[config.mk]
export PLATFORM = ihp-sg13g2
export DESIGN_NAME = toggle_ctrl
export DESIGN_NICKNAME = d
export VERILOG_FILES = /design/src/rtl/toggle_ctrl.sv
export SDC_FILE = /design/constraint.sdc
export NUM_CORES = 1
export LEC_CHECK = 0
export BUFFER_PORTS_ARGS = -buffer_cell sg13g2_buf_2
export CAP_MARGIN = 20
export CORE_MARGIN = 30
export CORE_UTILIZATION = 52
export DETAILED_ROUTE_END_ITERATION = 7
export GPL_TIMING_DRIVEN = 1
export HOLD_SLACK_MARGIN = 0.1
export PLACE_DENSITY = 0.86
export REMOVE_ABC_BUFFERS = 1
export SLEW_MARGIN = 10
export SYNTH_ARGS = -nofsm -noshare
export SYNTH_HDL_FRONTEND = slang
export SYNTH_SLANG_ARGS = --single-unit
[constraint.sdc]
create_clock -name ck -period 1.1 [get_ports ck]
set_input_delay 0.165 -clock ck [delete_from_list [all_inputs] [get_ports ck]]
set_output_delay 0.165 -clock ck [all_outputs]
set_load 0.1 [all_outputs]
[src/rtl/toggle_ctrl.sv]
// Programmable T flip-flop toggle generator with q-state mirror and sticky mismatch flag.
// Latency: busy from the start edge; first t pulse `period` cycles after start; done one cycle after the last t cycle.
// Backpressure: none; start is sampled only in IDLE, stop aborts RUN. TOGGLE_CTRL_FREERUN_EN makes burst=0 free-run.
module toggle_ctrl #(
  parameter int CNT_W   = 8,
  parameter int BURST_W = 8
) (
  input  logic               ck,
  input  logic               rstn,
  input  logic               start,
  input  logic               stop,
  input  logic [CNT_W-1:0]   period,
  input  logic [BURST_W-1:0] burst,
  input  logic               q,
  output logic               t,
  output logic               busy,
  output logic               done,
  output logic [BURST_W-1:0] pulses,
  output logic               err
);

  typedef enum logic [1:0] {
    IDLE = 2'd0,
    RUN  = 2'd1,
    DONE = 2'd2
  } state_t;

`ifdef TOGGLE_CTRL_FREERUN_EN
  localparam logic FREERUN = 1'b1;
`else
  localparam logic FREERUN = 1'b0;
`endif

  localparam logic [CNT_W-1:0]   CNT_ONE   = CNT_W'(1);
  localparam logic [BURST_W-1:0] BURST_ONE = BURST_W'(1);

  state_t             state, state_nxt;
  logic [CNT_W-1:0]   cnt, cnt_nxt;
  logic [CNT_W-1:0]   per_m1, per_nxt;      // latched period-1, reload value of the interval counter
  logic [BURST_W-1:0] burst_r, burst_nxt;
  logic [BURST_W-1:0] pulses_nxt;
  logic [BURST_W-1:0] p_inc;
  logic               t_nxt, done_nxt, err_nxt;
  logic               exp_q, exp_nxt;       // expected state of the downstream flip-flop

  assign busy  = (state == RUN);
  assign p_inc = pulses + BURST_ONE;

  // Next-state, counter, pulse and monitor logic
  always_comb begin
    state_nxt  = state;
    cnt_nxt    = cnt;
    per_nxt    = per_m1;
    burst_nxt  = burst_r;
    pulses_nxt = pulses;
    t_nxt      = 1'b0;
    done_nxt   = 1'b0;
    err_nxt    = err;
    // The flip-flop toggles at the edge that ends a t cycle; mirror it here.
    exp_nxt    = exp_q ^ t;

    // Compare pre-edge q against the mirror only while a burst is live.
    if ((state == RUN || state == DONE) && (q != exp_q)) begin
      err_nxt = 1'b1;
    end

    case (state)
      IDLE: begin
        if (start && !stop) begin
          // period=0 behaves as period=1, i.e. a reload value of 0.
          per_nxt    = (period == '0) ? '0 : (period - CNT_ONE);
          cnt_nxt    = (period == '0) ? '0 : (period - CNT_ONE);
          burst_nxt  = burst;
          pulses_nxt = '0;
          err_nxt    = 1'b0;
          exp_nxt    = q;
          state_nxt  = RUN;
        end
      end
      RUN: begin
        if (stop) begin
          state_nxt = IDLE;
        end else if (!FREERUN && burst_r == '0) begin
          state_nxt = DONE;
        end else if (cnt == '0) begin
          cnt_nxt    = per_m1;
          t_nxt      = 1'b1;
          pulses_nxt = p_inc;
          // burst_r=0 only reaches here in free-run mode, where pulses wraps instead of finishing.
          if (p_inc == burst_r && burst_r != '0) begin
            state_nxt = DONE;
          end
        end else begin
          cnt_nxt = cnt - CNT_ONE;
        end
      end
      DONE: begin
        done_nxt  = 1'b1;
        state_nxt = IDLE;
      end
      default: begin
        state_nxt = IDLE;
      end
    endcase
  end

  // State and datapath registers, cleared asynchronously
  always_ff @(posedge ck or negedge rstn) begin
    if (!rstn) begin
      state   <= IDLE;
      cnt     <= '0;
      per_m1  <= '0;
      burst_r <= '0;
      pulses  <= '0;
      t       <= 1'b0;
      done    <= 1'b0;
      err     <= 1'b0;
      exp_q   <= 1'b0;
    end else begin
      state   <= state_nxt;
      cnt     <= cnt_nxt;
      per_m1  <= per_nxt;
      burst_r <= burst_nxt;
      pulses  <= pulses_nxt;
      t       <= t_nxt;
      done    <= done_nxt;
      err     <= err_nxt;
      exp_q   <= exp_nxt;
    end
  end

endmodule

==> qor.txt <==
Port Buffer Count -> 32
First-pass GRT wire length -> 13700 um
CTS tree -> done
Area grow syn2layout -> 32.9%
WL/cell -> 26.6 um
Switch share -> 27.1%
Max-fanout violation count -> 0
Final Power -> 4.55 mW
Worst clock skew -> 0.00575 ns
Final period util -> 112%
Final nets -> 371
Die height -> 146 um
Setup TNS -> -0.947 ns
Clk pwr share -> 13.2%
Switching pwr -> 1.23 mW
CTS clk-pin slew, worst paths -> 0.04 ns
Vias in the first global route -> 2139
Final Hold Viols -> 0
Rows -> 22
Yosys reg bits -> 38
Status -> finished, violations left
ANT cells -> 0
Final setup violation count -> 14
Post-Synthesis Cells -> 233
Synth Cell Area -> 0.00386 mm^2
Ratio of cells with drive above 1 in the final layout -> 26.0%
TritonRoute pass-1 iters -> 4
RSZ-0062 raised after global routing -> true
H-tree depth -> 3
Failing checks -> negative setup slack
WP data required -> 1.20 ns
Worst hold path type -> primary input to flip-flop
Max_cap viols -> 0
Lkg Pwr -> 166 nW
Worst EP arrival -> 1.33 ns
Cts bufs inserted -> 9
Element type at the critical path start -> flip-flop
VDD IR max -> 8.10 mV
Max Transition Viols Final -> 0
DRT antenna net count -> 0
Share of power burned in registers -> 54.9%
Clk Latency, worst-skew pair -> 0.22 ns
Crit end category -> flip-flop
Tap cells -> 0
Yosys cell types -> 31
Vias -> 2271
DRC Markers -> 0
Post-DP HPWL -> 6480 um
Clk sinks -> 38
CP Max Fanout -> 5
Average via count per standard cell -> 6.49
Crit path kind -> flip-flop to flip-flop
CTS root buffer -> buf_4
Core area -> 0.00711 mm^2
Ys Warns -> 1
Combinational share of power -> 31.8%
Fmax -> 815 MHz
Routability Congestion -> 0.500
Worst Max-Slew Pin Slew -> 0.283 ns
Initial Utilization -> 54.3%
Antenna violations before repair -> 0
GRT Total Usage -> 5.67%
Overflow after GRT -> 0
Fillers -> 298
Die area -> 0.0214 mm^2
PwrDens -> 887 mW/mm^2
Synth Area per Inst -> 16.6 um^2
Largest net degree at the start of global routing -> 9
I/O pin cnt -> 33
Top FF cell, synth -> dfrbpq_1
Routed wire length -> 9300 um
Worst Slack Setup Final -> -0.128 ns
Internal -> 3.32 mW
Initial drt markers -> 204
Maximum clock insertion buffer count -> 2
Post-synthesis sequential area ratio -> 48.2%
Worst relative slew slack -> 88.7%
Die Wd -> 146 um
Tmin final -> 1.23 ns
==> final cells by class <==
cell class                      count  area, um^2  area share [%]
Inverter                            9        50.8           0.990
Timing Repair Buffer              115        1100            21.4
Clock inverter                      2        10.9           0.212
Multi-Input combinational cell    177        1970            38.4
Sequential cell                    38        1870            36.5
Clock buffer                        9         131            2.55
==> sequential cells by signal, indices dropped and copies added, names as in the netlist <==
register and count:
exp_q 1, per_m1 8, t 1, burst_r 8
done 1, cnt 8, pulses 8, err 1
state 2
==> worst paths after layout <==
| path | startpoint | endpoint | slack (ns) | depth (start not counted) |
|---|---|---|---|---|
| hold reg to reg | state[0] | done | 0.28 | 1 |
| setup / recovery | cnt[1] | pulses[6] | -0.13 | 7 |
| setup reg to reg | cnt[1] | pulses[6] | -0.13 | 7 |
| min in group asynchronous | rstn | burst_r[7] | 0.30 | 2 |
| hold / removal | q | exp_q | 0.12 | 3 |
| max in group asynchronous | rstn | per_m1[1] | 0.63 | 2 |
==> cells by family (layout without fill, tap and decap cells) <==
logic type | Yosys count | count (layout) | share of synthesized area [%]
and+or+nand+nor | 86 | 86 | 21.2
AOI/OAI and AO/OA | 65 | 65 | 16.1
DFF | 38 | 38 | 48.2
buffers and inverters | 18 | 135 | 3.24
muxes | 15 | 15 | 7.05
xor gates and xnor gates | 11 | 11 | 4.14
==> worst max-delay path, cell delays in order (launching register included) <==
cell and delay [ns]:
dfrbpq_1 0.19, or3_2 0.20, nor4_2 0.10, buf_2 0.13, and3_2 0.18, a21oi_2 0.07
o21ai_1 0.15, o21ai_1 0.08
==> per-stage QoR <==
step | hold WS, ns | util [%] | setup WS (ns) | instances | cell area, um^2
floorplan | 0.261 | - | -1.38 | 224 | 3780
detailed placement | 0.280 | 65.4 | -0.150 | 323 | 4650
global placement | 0.279 | 65.4 | -0.0745 | 323 | 4650
global route | 0.101 | 72.2 | -0.168 | 350 | 5130
finish | 0.117 | 72.2 | -0.128 | 350 | 5130
CTS | 0.106 | 69.5 | -0.0780 | 342 | 4940
==> cell usage in the layout (no fill, tap or decap), types with 2 or more instances in the layout <==
cell      instances
dfrbpq_1         32
nand4_1           2
mux2_1           15
buf_4            12
nor4_1            3
and2_1            4
inv_1            10
nand3b_1          2
nor2_2            3
nand2_1          11
dfrbpq_2          6
a21o_1            4
nor3_1            5
nor4_2            4
nor3_2            2
o21ai_1          37
or3_2             2
nor2_1           15
nand3_1           7
or3_1             3
nor2b_1           3
a22oi_1           4
or2_1             3
xnor2_1           7
buf_1            64
a21oi_2           7
nor2b_2           2
xor2_1            4
buf_2            39
nand2b_1          8
buf_8             8
a21oi_1          12
or4_1             2
==> repair_timing <==
item	in CTS	in global routing
gates cloned	0	0
resized for setup	20	25
pin swaps	12	14
hold buffers	0	0
endpoints found under the setup margin	20	33
setup buffers	8	9
==> power groups by stage <==
| stage | combinational (mW) | sequential (mW) | clock [mW] |
|---|---|---|---|
| 2_1_floorplan | 0.595 | 2.62 | 0 |
| 3_3_place_gp | 1.13 | 2.48 | 0 |
| 3_5_place_dp | 1.18 | 2.49 | 0 |
| 4_1_cts | 1.27 | 2.48 | 0.616 |
| 5_1_grt | 1.54 | 2.52 | 0.668 |
| 6_report | 1.45 | 2.50 | 0.602 |
==> synth_stat cells, types with 5 or more instances <==
cell	n	share of area [%]
dfrbpq_1	38	48
o21ai_1	37	8.7
a21oi_1	18	4.2
nor2_1	18	3.4
mux2_1	15	7.1
nand2_1	11	2.1
inv_1	9	1.3
nand2b_1	9	2.1
nand3_1	7	1.6
nor3_1	7	1.6
xnor2_1	7	2.6
buf_2	6	1.4
and2_1	5	1.2
nor2b_1	5	1.2
nor4_1	5	1.4
==> layer usage <==
layer	part of all wire [%]	GRT usage, %	wire length, um	up-vias
Metal2	55	15.4	5110	1033
Metal1	-	-	-	1095
Metal3	37	7.89	3400	139
Metal4	8.1	0.251	753	4
Metal5	0.41	0	38	-
Power figures use the tool's default switching activity.
